## src/rtl/cache_pkg.sv

```systemverilog
// Shared types for the cache refill controller: FSM state encoding and default widths.
package cache_pkg;
    localparam int DEFAULT_DATA_WIDTH = 32;

    typedef enum logic [2:0] {
        IDLE    = 3'd0,
        RD_REQ  = 3'd1,
        RD_WAIT = 3'd2,
        FILL    = 3'd3,
        WR_REQ  = 3'd4,
        WR_WAIT = 3'd5
    } state_t;
endpackage

```

## src/rtl/sat_counter.sv

```systemverilog
// Saturating up-counter: holds at all-ones instead of wrapping.
module sat_counter #(
    parameter int WIDTH = 16
) (
    input  logic             clk,
    input  logic             reset,
    input  logic             inc,
    output logic [WIDTH-1:0] count
);

    // Count up on inc until every bit is set.
    always_ff @(posedge clk or posedge reset) begin
        if (reset) begin
            count <= '0;
        end else if (inc && (count != {WIDTH{1'b1}})) begin
            count <= count + WIDTH'(1);
        end else begin
            count <= count;
        end
    end

endmodule

```

## src/rtl/cache_refill_controller.sv

```systemverilog
// Miss-handling FSM between the core port, a fully associative cache and main memory.
// Write-through / write-allocate; load hits answer in the request cycle.
module cache_refill_controller
    import cache_pkg::*;
#(
    parameter int ADDR_WIDTH = 32,
    parameter int DATA_WIDTH = DEFAULT_DATA_WIDTH,
    parameter int CNT_WIDTH  = 16
) (
    input  logic                  clk,
    input  logic                  reset,
    input  logic                  req_valid,
    input  logic                  req_write,
    input  logic [ADDR_WIDTH-1:0] req_addr,
    input  logic [DATA_WIDTH-1:0] req_wdata,
    output logic                  req_ready,
    output logic [DATA_WIDTH-1:0] resp_rdata,
    output logic [ADDR_WIDTH-1:0] cache_addr,
    output logic                  cache_write,
    output logic [DATA_WIDTH-1:0] cache_wdata,
    output logic                  cache_valid,
    input  logic                  cache_hit,
    input  logic [DATA_WIDTH-1:0] cache_rdata,
    output logic                  mem_req_valid,
    output logic                  mem_req_write,
    output logic [ADDR_WIDTH-1:0] mem_req_addr,
    output logic [DATA_WIDTH-1:0] mem_req_wdata,
    input  logic                  mem_req_ready,
    input  logic                  mem_resp_valid,
    input  logic [DATA_WIDTH-1:0] mem_resp_rdata,
    output logic [CNT_WIDTH-1:0]  hit_count,
    output logic [CNT_WIDTH-1:0]  miss_count
);

    state_t                state_r;
    logic [ADDR_WIDTH-1:0] addr_r;
    logic [DATA_WIDTH-1:0] wdata_r;
    logic [DATA_WIDTH-1:0] rdata_r;
    logic [DATA_WIDTH-1:0] cache_wdata_r;
    logic                  mem_req_valid_r;
    logic                  mem_req_write_r;
    logic                  cache_write_r;
    logic                  cache_valid_r;
    logic                  idle_s;
    logic                  hit_inc_s;
    logic                  miss_inc_s;
    logic                  req_ready_s;
    logic [DATA_WIDTH-1:0] resp_rdata_s;

    assign idle_s     = (state_r == IDLE);
    assign hit_inc_s  = idle_s && req_valid && !req_write && cache_hit;
    assign miss_inc_s = idle_s && req_valid && !req_write && !cache_hit;

    // Zero-latency hit path plus completion strobes decoded from the registered state.
    always_comb begin
        req_ready_s  = 1'b0;
        resp_rdata_s = '0;
        if (hit_inc_s) begin
            req_ready_s  = 1'b1;
            resp_rdata_s = cache_rdata;
        end else if (state_r == FILL) begin
            req_ready_s  = 1'b1;
            resp_rdata_s = rdata_r;
        end else if ((state_r == WR_WAIT) && mem_resp_valid) begin
            req_ready_s  = 1'b1;
        end else begin
            req_ready_s  = 1'b0;
            resp_rdata_s = '0;
        end
    end

    // Refill / write-through FSM; every strobe toward cache and memory is a flop.
    always_ff @(posedge clk or posedge reset) begin
        if (reset) begin
            state_r         <= IDLE;
            addr_r          <= '0;
            wdata_r         <= '0;
            rdata_r         <= '0;
            cache_wdata_r   <= '0;
            mem_req_valid_r <= 1'b0;
            mem_req_write_r <= 1'b0;
            cache_write_r   <= 1'b0;
            cache_valid_r   <= 1'b0;
        end else begin
            cache_write_r <= 1'b0;
            cache_valid_r <= 1'b0;
            case (state_r)
                IDLE: begin
                    if (req_valid) begin
                        addr_r  <= req_addr;
                        wdata_r <= req_wdata;
                        if (req_write) begin
                            // Store writes the cache on the first WR_REQ cycle only.
                            state_r         <= WR_REQ;
                            cache_write_r   <= 1'b1;
                            cache_valid_r   <= 1'b1;
                            cache_wdata_r   <= req_wdata;
                            mem_req_valid_r <= 1'b1;
                            mem_req_write_r <= 1'b1;
                        end else if (!cache_hit) begin
                            state_r         <= RD_REQ;
                            mem_req_valid_r <= 1'b1;
                            mem_req_write_r <= 1'b0;
                        end else begin
                            state_r <= IDLE;
                        end
                    end else begin
                        state_r <= IDLE;
                    end
                end
                RD_REQ: begin
                    if (mem_req_ready) begin
                        mem_req_valid_r <= 1'b0;
                        state_r         <= RD_WAIT;
                    end else begin
                        state_r <= RD_REQ;
                    end
                end
                RD_WAIT: begin
                    if (mem_resp_valid) begin
                        rdata_r       <= mem_resp_rdata;
                        cache_wdata_r <= mem_resp_rdata;
                        cache_write_r <= 1'b1;
                        cache_valid_r <= 1'b1;
                        state_r       <= FILL;
                    end else begin
                        state_r <= RD_WAIT;
                    end
                end
                FILL: begin
                    state_r <= IDLE;
                end
                WR_REQ: begin
                    if (mem_req_ready) begin
                        mem_req_valid_r <= 1'b0;
                        mem_req_write_r <= 1'b0;
                        state_r         <= WR_WAIT;
                    end else begin
                        state_r <= WR_REQ;
                    end
                end
                WR_WAIT: begin
                    if (mem_resp_valid) begin
                        state_r <= IDLE;
                    end else begin
                        state_r <= WR_WAIT;
                    end
                end
                default: begin
                    state_r         <= IDLE;
                    mem_req_valid_r <= 1'b0;
                    mem_req_write_r <= 1'b0;
                end
            endcase
        end
    end

    sat_counter #(.WIDTH(CNT_WIDTH)) u_hit_counter (
        .clk   (clk),
        .reset (reset),
        .inc   (hit_inc_s),
        .count (hit_count)
    );

    sat_counter #(.WIDTH(CNT_WIDTH)) u_miss_counter (
        .clk   (clk),
        .reset (reset),
        .inc   (miss_inc_s),
        .count (miss_count)
    );

    assign req_ready     = req_ready_s;
    assign resp_rdata    = resp_rdata_s;
    assign cache_addr    = idle_s ? req_addr : addr_r;
    assign cache_write   = cache_write_r;
    assign cache_valid   = cache_valid_r;
    assign cache_wdata   = cache_wdata_r;
    assign mem_req_valid = mem_req_valid_r;
    assign mem_req_write = mem_req_write_r;
    assign mem_req_addr  = addr_r;
    assign mem_req_wdata = wdata_r;

endmodule

```

## config.mk

```make
export PLATFORM = ihp-sg13g2
export DESIGN_NAME = cache_refill_controller
export DESIGN_NICKNAME = d
export VERILOG_FILES = /design/src/rtl/cache_pkg.sv /design/src/rtl/sat_counter.sv /design/src/rtl/cache_refill_controller.sv
export SDC_FILE = /design/constraint.sdc
export NUM_CORES = 1
export LEC_CHECK = 0
export ABC_AREA = 1
export CELL_PAD_IN_SITES_DETAIL_PLACEMENT = 0
export CELL_PAD_IN_SITES_GLOBAL_PLACEMENT = 1
export CORE_MARGIN = 22
export CORE_UTILIZATION = 35
export CTS_CLUSTER_DIAMETER = 200
export DETAILED_ROUTE_END_ITERATION = 8
export DONT_BUFFER_PORTS = 1
export MAX_ROUTING_LAYER = Metal4
export PLACE_DENSITY = 0.62
export SYNTH_ARGS = -nofsm -noshare
export SYNTH_HDL_FRONTEND = slang
export SYNTH_SLANG_ARGS = --single-unit
```

## constraint.sdc

```tcl
create_clock -name clk -period 8.61 [get_ports clk]
set_clock_uncertainty 0.05 [all_clocks]
set_input_delay 0.4305 -clock clk [delete_from_list [all_inputs] [get_ports clk]]
set_output_delay 0.4305 -clock clk [all_outputs]
set_load 0.01 [all_outputs]
```

* Yosys cells after proc, flatten, opt, wreduce, memory -nomap -nowiden
Index checks and enable logic that the tools add are counted.
Word-level totals: input bits 135, output and inout bits 197, logic and storage cells 77, register bits after elaboration 166
Operators by class: eq/ne operators 13, multiplexer cells 31, bitwise operators 2, reductions and logical operators 19, add/subtract/negate cells 2
Operators by type and width (count):
- $mux 32 | 6
- $pmux 32 s2 | 1
- $add 16x1->16 const B | 2
- $ne 16x16->1 const B | 2
- $mux 1 | 16
- $pmux 3 s5 | 1
- $reduce_and 4->1 | 3
- $mux 3 | 3
- $ne 2x2->1 const B | 4
- $logic_and 1x1->1 | 7
- $eq 3x2->1 const B | 2
- $eq 3x3->1 const B | 2
- $pmux 1 s3 | 2
- $reduce_and 2->1 | 2
- $reduce_or 4->1 | 1
- $eq 3x1->1 const B | 1
- $logic_not 3->1 | 1
- $ne 3x3->1 const B | 1
- $reduce_or 3->1 | 1
- $logic_not 1->1 | 2
- $mux 2 | 1
- $ne 2x1->1 const B | 1
- $not 1->1 | 2
- $pmux 1 s2 | 1
- other kinds (2) | 2

* Depth between registers and ports, before layout
Gate-level depths: netlist (run 1).
word-level depth 5, depth in mapped cells 14, gate-level depth less buffers 12

* Hierarchy
From an unflattened synthesis (run 1), not the netlist that was laid out.
Second synthesis, totals: cells, all modules 991, area total of the unflattened synthesis 15092.2 µm²
Modules (own cells, without submodules):
- cache_refill_controller | seq. area each 6564.5 µm², area an instance 11826.3 µm², times used 1, cells an instance 777
- sat_counter | seq. area each 783.8 µm², area an instance 1633.0 µm², times used 2, cells an instance 107

* Worst setup path before layout (run 1)
OpenSTA, ideal clock, no wires.
path kind reg2reg, from reg u_miss_counter.count[0], to reg u_miss_counter.count[0], library setup time 119 ps, path slack 6930 ps, path buffers 2, clock period less this slack 1680 ps, arrival 1511 ps, cell stages (with the launch flop) 13, data required time 8441 ps, path through dfrbpq_1 -> nand2_2 -> nor3_2 -> nand4_1 -> nor3_2 -> nand3_1 -> nor3_2 -> nand3_1 -> buf_4 -> nand2_2 -> buf_8 -> nand2_2 -> nand2_2
Between the ends: longest elaborated chain between the ends 2, elaborated cells between the ends (all ways) 3, those cells by class add/sub: 1; eq/ne: 1; reduce/logical: 1
RTL lines:
- start: declaration | RTL line sat_counter.sv:8 | output logic [WIDTH-1:0] count
- start signal: assignment | RTL line sat_counter.sv:16 | count <= count + WIDTH'(1);
- start signal: assignment | RTL line sat_counter.sv:18 | count <= count;
- parallel branches: the longest is 2 deep, another holds $add 16x1->16
Parallel ways; which one is timed is not known. A chain may end at the register's enable or synchronous reset.

* Worst setup path in the final report (run 1)
from reg state_r[1], to out resp_rdata[16]
Between the ends: longest elaborated chain between the ends 5, elaborated cells between the ends (all ways) 7, those cells by class eq/ne: 1; mux: 2; reduce/logical: 4
RTL lines:
- start: declaration | RTL line cache_refill_controller.sv:35 | state_t state_r;
- start signal: assignment | RTL line cache_refill_controller.sv:75 | state_r <= IDLE;
- start signal: assignment | RTL line cache_refill_controller.sv:94 | state_r <= WR_REQ;
- start signal: assignment | RTL line cache_refill_controller.sv:101 | state_r <= RD_REQ;
- $logic_not 3->1 | RTL line cache_refill_controller.sv:50 | assign idle_s = (state_r == IDLE);
- $logic_and 1x1->1 (3 in a row) | RTL line cache_refill_controller.sv:51 | assign hit_inc_s = idle_s && req_valid && !req_write && cache_hit;
- $mux 32 * | RTL line cache_refill_controller.sv:58 | if (hit_inc_s) begin
- end: declaration | RTL line cache_refill_controller.sv:17 | output logic [DATA_WIDTH-1:0] resp_rdata,
Every way passes the cells marked *; elsewhere a longest branch is shown, timed or not.

==> results.yml, run 1 <==
run_status:
  outcome: "finished, violations left"
  failed_checks: "max-fanout violations"
place:
  gp_congestion: 0.735
  port_buffers: 0
  place_hpwl_mm: 30.3
  dp_slack_ns: 6.04
worst_setup_path:
  worstSetupPathType: "flip-flop to output port"
  max_stage_delay_ns: 0.26
  cp.arrival_ns: 2.31
  path_delay_family: "buffers and inverters"
  cp_slowest_cell: "nand2_1"
  crit_path_end_kind: "output port"
  crit_chain: "nor2_1 -> nand2_1 -> nor2_1 -> nand2_1 -> inv_1 -> buf_1 -> buf_1 -> buf_1 -> nand2_1 -> o21ai_1"
  path_buf_inv: 4
  cp_data_required_time_ns: 8.13
  setup.worst_path.start_class: "flip-flop"
  path_max_fanout: 8
route:
  drcViolationCount: 0
  dr_wl_metal3_mm: 17.9
  drt-wirelength-per-cell_microns: 34.2
  dr_total_vias: 6497
  dr_wl_metal4_microns: 331
  routed_via_density: 6.03
  ant_nets: 0
  drt_iter0_drc: 278
  wl_mm: 36.9
  wl_metal2_mm: 18.6
  firstDrtPassIters: 5
floorplanning:
  row_count: 54
  tap_cells: 0
  ioPinCount: 332
  start_util_pct: 35.2
  coreArea_sq_um: 41700
  die-area_sq_um: 61900
  die_w_microns: 249
  die_y_microns: 249
clock_tree:
  cts_max_level: 5
  ctsResizeCount: 0
  cts_made_buffers: 49
  cts_setup_buffers: 0
  clockRootBuffer: "buf_8"
  path_clk_slew_ns: 0.03
  cts_buffer_depth: 3
  worstSkewPairLatency_ns: 0.37
  cts.sinks: 166
  tritoncts: "done"
  cts_hold_buf: 0
pwr:
  ir_drop_mv: 1.77
  finalPower_uw: 3080
  leakagePower_uw: 1.66
  p_per_area_nw_per_um2: 187
logic_synthesis:
  mappedNetlistArea_sq_um: 14700
  synth_top_area_share_pct: 55.4
  yosysWarnings: 1
  yosysSeqAreaShare_pct: 55.4
  synth_cells: 979
  synth.avg_cell_area_sq_um: 15.0
  synth_top_area_cell: "dfrbpq_1"
  synth.ff_latch_count: 166
  ys_types: 23
  yosys-top-cells-area: "dfrbpq_1 (55%), nand2_1 (9.0%), o21ai_1 (8.4%), a21oi_1 (6.3%), nor2_1 (5.5%)"
  syn-num-nets: 1114
global_route:
  grtUsageTotal_pct: 10.9
  grt_max_degree: 17
  grt_pass1_wl_mm: 53.7
  antenna_found_initial: 0
  grt_pass1_vias: 6856
  grt_overflow_total: 0
timing:
  drv_fanout: 1
  rsz0062_at_grt: "false"
  clock.fmax_mhz: 358
  period_needed_ns: 2.79
  fin_crit_sh_pct: 32.5
  tightest_slew_ns: 0.300
  fin_ws_ns: 5.82
  tns_ns: 0
  finalSetupViolations: 0
  final_hold_viol_count: 0
  maxSlewViolCount: 0
  slew_headroom_pct: 88.0
finish:
  fin_nets: 1208
  antenna_cells: 0
  area_growth_pct: 12.2
  regArea_sq_um: 8130
  num-fill-cells: 2650
  multi_input_area_sq_um: 5410
  utilization_pct: 39.5
  drive_above_1_share_pct: 7.43
job:
  maxCapViolCount: 0
hold_path:
  min_path_type: "input pin to flip-flop"
stage by stage:
| stage | cells | cell area (sq um) | hold WS (ns) |
|---|---|---|---|
| after global placement | 1022 | 14900 | 0.245 |
| after CTS | 1077 | 16500 | 0.0787 |
| after detailed placement | 1022 | 14900 | 0.247 |
| after floorplan | 979 | 14700 | 0.231 |
| after global routing | 1077 | 16500 | 0.0178 |
| final | 1077 | 16500 | 0.0982 |
cell families after synthesis:
| family | Yosys count | synth area share [%] |
|---|---|---|
| compound gates | 239 | 14.8 |
| xor+xnor | 18 | 1.78 |
| buf+inv | 181 | 7.76 |
| flops | 166 | 55.4 |
| mux | 1 | 0.124 |
| simple gates | 374 | 20.2 |
final timing paths:
path,start,to,slack (ns),cells past startpoint
max,state_r[1],resp_rdata[16],5.82,10
min,mem_resp_rdata[17],rdata_r[17],0.1,2
max reg2reg,u_miss_counter.count[0],u_miss_counter.count[3],6.26,11
min reg2reg,rdata_r[0],rdata_r[0],0.25,2
max in group asynchronous,reset,rdata_r[14],6.55,9
min in group asynchronous,reset,mem_req_addr[9],0.39,2
registers in the layout (all words and copies together) (netlist names):
name                  flops
mem_req_addr             32
cache_valid               1
u_miss_counter.count     16
state_r                   3
mem_req_wdata            32
u_hit_counter.count      16
mem_req_write             1
mem_req_valid             1
cache_wdata              32
rdata_r                  32
cells in the final DEF, fill, tap and decap left out:
| cell | Yosys | final |
|---|---|---|
| o21ai_1 | 136 | 136 |
| a221oi_1 | 1 | 1 |
| buf_1 | 51 | 100 |
| nor4_2 | 1 | 1 |
| nand2_1 | 182 | 182 |
| dfrbpq_1 | 166 | 166 |
| nor3_2 | 5 | 5 |
| buf_8 | 2 | 33 |
| xnor2_1 | 11 | 11 |
| nor2_1 | 111 | 111 |
| inv_1 | 124 | 130 |
| nor2b_1 | 9 | 9 |
| nand2_2 | 24 | 24 |
| a21oi_1 | 102 | 102 |
| xor2_1 | 7 | 7 |
| nand3_1 | 32 | 32 |
| buf_16 | 0 | 16 |
| mux2_1 | 1 | 1 |
| nand2b_1 | 2 | 2 |
| nand4_1 | 2 | 2 |
| nor3_1 | 5 | 5 |
| nor2_2 | 1 | 1 |
layout make-up:
class / instances / share of cell area (%)
Sequential cell: 166 / 49.3
Multi-Input combinational cell: 632 / 32.8
Clock buffer: 49 / 9.13
Timing Repair Buffer: 100 / 4.40
Inverter: 124 / 4.10
Clock inverter: 6 / 0.198
synthesized netlist by cell type, drive strengths merged:
cell,n
nand2,206
inv,124
xnor2,11
nor4,1
nand4,2
buf,57
o21ai,136
nor2b,9
dfrbpq,166
mux2,1
nand3,32
xor2,7
a21oi,102
nor2,112
nand2b,2
nor3,10
a221oi,1
routing by layer:
metal | track usage, % | vias to the layer above | share of wire [%]
Metal1 | - | 3443 | -
Metal2 | 18.3 | 3005 | 50
Metal5 | - | - | 0
Metal3 | 13.6 | 49 | 49
Metal4 | 0 | 0 | 0.90
power breakdown:
group          switching (uW)  internal [uW]
logic                     394            189
clock network             260            553
registers                 210           1470
(Power assumes the default switching activity.)
==> run 2: changes to the inputs <==
- clock period: 8.61 -> 2.75 ns (I/O delays scaled with it)
==> run 2 against run 1 <==
  * The run still ends with max-fanout violations unresolved
  * Clock-buffer cell count did not move
  * Core utilization rose by 4.1 points
  * Clock power rose to 3.1 times the previous value
  * Register-to-register slack got worse by 5.8 ns
  * Routed wire length rose by 4.2%
  * Worst setup slack got worse by 5.4 ns
  * Via count rose by 6.7%
  * Global-route usage rose by 0.41 points
  * Sequential share of layout area fell by 4.7 points
  * First-iteration DRC count rose by 2.2%
  * Power rose to 3.2 times the previous value
  * Highest routed layer unchanged
==> results.yml, run 2 (synthesis results as in run 1) <==
timing:
  clock.fmax_mhz: 425
  rsz0062_at_grt: "false"
  tightest_slew_ns: 0.386
  maxSlewViolCount: 0
  period_needed_ns: 2.35
  drv_fanout: 1
  final_hold_viol_count: 0
  tns_ns: 0
  slew_headroom_pct: 84.6
  finalSetupViolations: 0
  fin_ws_ns: 0.397
  fin_crit_sh_pct: 85.6
clock_tree:
  path_clk_slew_ns: 0.03
  cts.sinks: 166
  worstSkewPairLatency_ns: 0.38
  cts_max_level: 5
  cts_buffer_depth: 3
  ctsResizeCount: 0
  clockRootBuffer: "buf_8"
  cts_setup_buffers: 0
  cts_made_buffers: 49
  tritoncts: "done"
worst_setup_path:
  crit_path_end_kind: "output port"
  r2r-start: "u_miss_counter.count[0]"
  reg2reg_depth: 11
  reg2reg_slack_ns: 0.48
  path_max_fanout: 8
  timing.rr.end: "u_miss_counter.count[2]"
  worstSetupPathType: "flip-flop to output port"
  cp.arrival_ns: 2.17
  setup.worst_path.start_class: "flip-flop"
  cp_data_required_time_ns: 2.56
route:
  dr_wl_metal4_microns: 506
  wl_metal2_mm: 19.7
  drt-wirelength-per-cell_microns: 32.4
  ant_nets: 0
  routed_via_density: 5.85
  top_layer_used: "Metal4"
  wl_mm: 38.4
  firstDrtPassIters: 5
  dr_total_vias: 6934
  dr_wl_metal3_mm: 18.2
  drcViolationCount: 0
  drt_iter0_drc: 284
floorplanning:
  row_count: 54
  ioPinCount: 332
  die_y_microns: 249
  coreArea_sq_um: 41700
  tap_cells: 0
  die_w_microns: 249
  start_util_pct: 35.2
  die-area_sq_um: 61900
run_status:
  failed_checks: "max-fanout violations"
  outcome: "finished, violations left"
place:
  place_hpwl_mm: 30.6
  dp_slack_ns: 0.463
  gp_congestion: 0.744
  port_buffers: 0
hold_path:
  min_path_type: "input pin to async pin"
pwr:
  leakagePower_uw: 1.59
  p_per_area_nw_per_um2: 537
  ir_drop_mv: 5.56
global_route:
  grt_pass1_wl_mm: 56.2
  grt_overflow_total: 0
  grt_pass1_vias: 7255
  grtUsageTotal_pct: 11.3
  grt_max_degree: 17
  antenna_found_initial: 0
finish:
  num-fill-cells: 2542
  area_growth_pct: 24.0
  drive_above_1_share_pct: 6.92
  antenna_cells: 0
  utilization_pct: 43.6
  final_common_cell: "nand2_1"
  fin_nets: 1316
  final_cell_mix: "nand2_1 (182), dfrbpq_1 (166), o21ai_1 (136)"
job:
  maxCapViolCount: 0
-- run 2: cell type report --
type | instances | area, sq um | share of cell area [%]
Timing Repair Buffer | 208 | 2450 | 13.4
Clock buffer | 49 | 1500 | 8.26
Sequential cell | 166 | 8130 | 44.7
Multi-Input combinational cell | 632 | 5410 | 29.7
Clock inverter | 6 | 32.7 | 0.179
Inverter | 124 | 677 | 3.72
-- run 2: how the worst max path moves through the flow --
stage                            start                       to  cells past startpoint
2_1_floorplan                    reset              cache_valid                      1
3_3_place_gp   u_miss_counter.count[1]  u_miss_counter.count[1]                     11
3_5_place_dp   u_miss_counter.count[0]  u_miss_counter.count[4]                     11
4_1_cts                     state_r[1]            resp_rdata[5]                     10
5_1_grt                     state_r[1]            resp_rdata[3]                     10
6_report                    state_r[1]            resp_rdata[7]                     10
-- run 2: layer usage --
metal / up-vias / GRT usage, %
Metal1: 3653 / -
Metal2: 3210 / 19.3
Metal3: 71 / 13.7
Metal4: 0 / 0.177
Metal5: - / -
-- run 2: repair_timing --
| action | in CTS | in global routing |
|---|---|---|
| hold buffers | 103 | 0 |
| endpoints found under the setup margin | 0 | 0 |
| hold endpoints to repair | 140 | 0 |
-- run 2: stage by stage --
stage	hold WS, ns	cells	total power [uW]	instance area, sq um
final	0.0737	1185	9770	18200
after global routing	0.0721	1185	10300	18200
after CTS	0.0692	1185	9860	18200
after detailed placement	0.192	1027	7160	15000
after global placement	0.190	1027	7130	15000
after floorplan	0.187	979	6420	14700
-- run 2: where the power goes --
group	switching, uW	total (uW)	internal (uW)
Combinational	1280	1970	694
Clock	813	2550	1730
Sequential	660	5260	4590
Total	2750	9770	7020
-- run 2: worst max-delay path: stages (launching register included) --
cell and delay [ns]:
dfrbpq_1 0.20, nor2_1 0.09, nand2_1 0.21, nor2_1 0.29, nand2_1 0.18, inv_1 0.07
buf_1 0.18, buf_1 0.18, buf_1 0.18, nand2_1 0.09, o21ai_1 0.11
==> run 3: changes to the inputs <==
- PLACE_DENSITY: 0.62 -> unset
- PLACE_DENSITY_LB_ADDON: unset -> 0.2
==> run 3 against run 2 <==
  * The run still ends with max-fanout violations unresolved
  * Global-route usage is 0.13 points higher
  * Core utilization up 0.11 points
  * Sequential power about the same
  * Sequential share of layout area is 0.11 points lower
  * Non-clock buffer count increased by 4
  * First-iteration DRC count rose by 18%
  * Clock-buffer cell count unchanged
  * Cell area increased by 0.25%
  * Critical path type is now flip-flop to flip-flop
  * Power increased by 0.22%
==> results.yml, run 3 (synthesis results as in run 1) <==
global_route:
  grt_max_degree: 17
  grtUsageTotal_pct: 11.4
  grt_overflow_total: 0
  grt_pass1_vias: 7265
  grt_pass1_wl_mm: 56.6
  antenna_found_initial: 0
worst_setup_path:
  crit_chain: "nand2_1 -> nor2b_1 -> nand2_1 -> nor2b_1 -> nand2_1 -> nor3_2 -> nand3_1 -> nor4_2 -> nand2_2 -> nand2_2 -> buf_1 -> xnor2_1"
  reg2reg_slack_ns: 0.53
  worstSetupPathType: "flip-flop to flip-flop"
  path_delay_family: "simple AND/OR/NAND/NOR gates"
  crit_path_end_kind: "flip-flop"
  setup.worst_path.start_class: "flip-flop"
  worst_path_most_repeated_cell: "nand2_1"
  timing.rr.end: "u_hit_counter.count[0]"
  reg2reg_depth: 12
  path_max_fanout: 8
  path_buf_inv: 1
  max_stage_delay_ns: 0.26
  cp_slowest_cell: "dfrbpq_1"
  cp_data_required_time_ns: 2.94
  cp.arrival_ns: 2.41
  r2r-start: "u_hit_counter.count[0]"
floorplanning:
  tap_cells: 0
  die-area_sq_um: 61900
  die_y_microns: 249
  die_w_microns: 249
  start_util_pct: 35.2
  row_count: 54
  ioPinCount: 332
  coreArea_sq_um: 41700
timing:
  clock.fmax_mhz: 450
  maxSlewViolCount: 0
  fin_crit_sh_pct: 80.8
  final_hold_viol_count: 0
  period_needed_ns: 2.22
  tightest_slew_ns: 0.407
  drv_fanout: 1
  rsz0062_at_grt: "false"
  finalSetupViolations: 0
  slew_headroom_pct: 83.8
  tns_ns: 0
clock_tree:
  cts.sinks: 166
  cts_buffer_depth: 3
  cts_hold_buf: 105
  ctsResizeCount: 0
  path_clk_slew_ns: 0.03
  tritoncts: "done"
  clockRootBuffer: "buf_8"
  worstSkewPairLatency_ns: 0.37
  cts_max_level: 5
  cts_setup_buffers: 0
  cts_made_buffers: 49
route:
  ant_nets: 0
  routed_via_density: 5.95
  drcViolationCount: 0
  dr_total_vias: 7072
  drt-wirelength-per-cell_microns: 32.8
  wl_mm: 39.0
  firstDrtPassIters: 4
  drt_iter0_drc: 334
hold_path:
  min_path_type: "input pin to flip-flop"
  hold_depth: 4
  holdCritStartpoint: "req_write"
  hold_path_end: "mem_req_valid"
pwr:
  p_per_area_nw_per_um2: 537
  leakagePower_uw: 1.59
  ir_drop_mv: 7.88
finish:
  fin_nets: 1320
  utilization_pct: 43.7
  drive_above_1_share_pct: 6.81
  antenna_cells: 0
  final_common_cell: "nand2_1"
  area_growth_pct: 24.3
  num-fill-cells: 2522
  final_cell_mix: "nand2_1 (182), dfrbpq_1 (166), o21ai_1 (136)"
run_status:
  outcome: "finished, violations left"
  failed_checks: "max-fanout violations"
job:
  maxCapViolCount: 0
place:
  place_hpwl_mm: 30.8
  gp_congestion: 0.743
  port_buffers: 0
[run 3: cell count changes in the layout (fill, tap and decap cells not counted), sizes merged]
| cell | before | now |
|---|---|---|
| buf | 154 | 156 |
| dlygate4sd3 | 103 | 105 |
[run 3: area by class of cell]
cell class	count	area, sq um	area share (%)
Clock buffer	49	1500	8.24
Clock inverter	6	32.7	0.179
Inverter	124	677	3.71
Multi-Input combinational cell	632	5410	29.7
Sequential cell	166	8130	44.6
Timing Repair Buffer	212	2490	13.7
[run 3: worst max-delay path by stage]
stage,cells past startpoint,end,slack [ns],startpoint
after floorplan,1,cache_valid,0.92,reset
after global placement,12,u_hit_counter.count[0],0.53,u_hit_counter.count[0]
after detailed placement,12,u_hit_counter.count[0],0.53,u_hit_counter.count[0]
after CTS,9,resp_rdata[13],0.46,state_r[1]
after global routing,9,resp_rdata[20],0.27,state_r[1]
final,12,u_hit_counter.count[0],0.53,u_hit_counter.count[0]
[run 3: per-stage QoR]
step,hold slack [ns],instances,area [sq um],total power [uW],worst slack [ns]
floorplan,0.187,979,14700,6420,0.917
global placement,0.192,1029,15000,7160,0.532
detailed placement,0.192,1029,15000,7180,0.528
CTS,0.0357,1189,18200,9880,0.464
global route,0.0656,1189,18200,10300,0.272
finish,0.0729,1189,18200,9790,0.527
[run 3: power breakdown]
group | switching [uW] | internal (uW)
sequential | 664 | 4590
combinational | 1290 | 704
clock | 812 | 1730
total | 2760 | 7030
[run 3: per-layer routing]
metal / track usage (%) / vias to the layer above / routed length, microns
Metal1: - / 3666 / -
Metal2: 20.1 / 3314 / 20500
Metal3: 13.6 / 92 / 17900
Metal4: 0 / 0 / 587
Metal5: - / - / 0
[run 3: tightest hold or removal path, delay by kind of cell]
kind            cells  cell delay, ns
compound gates      2            0.16
simple gates        2            0.16
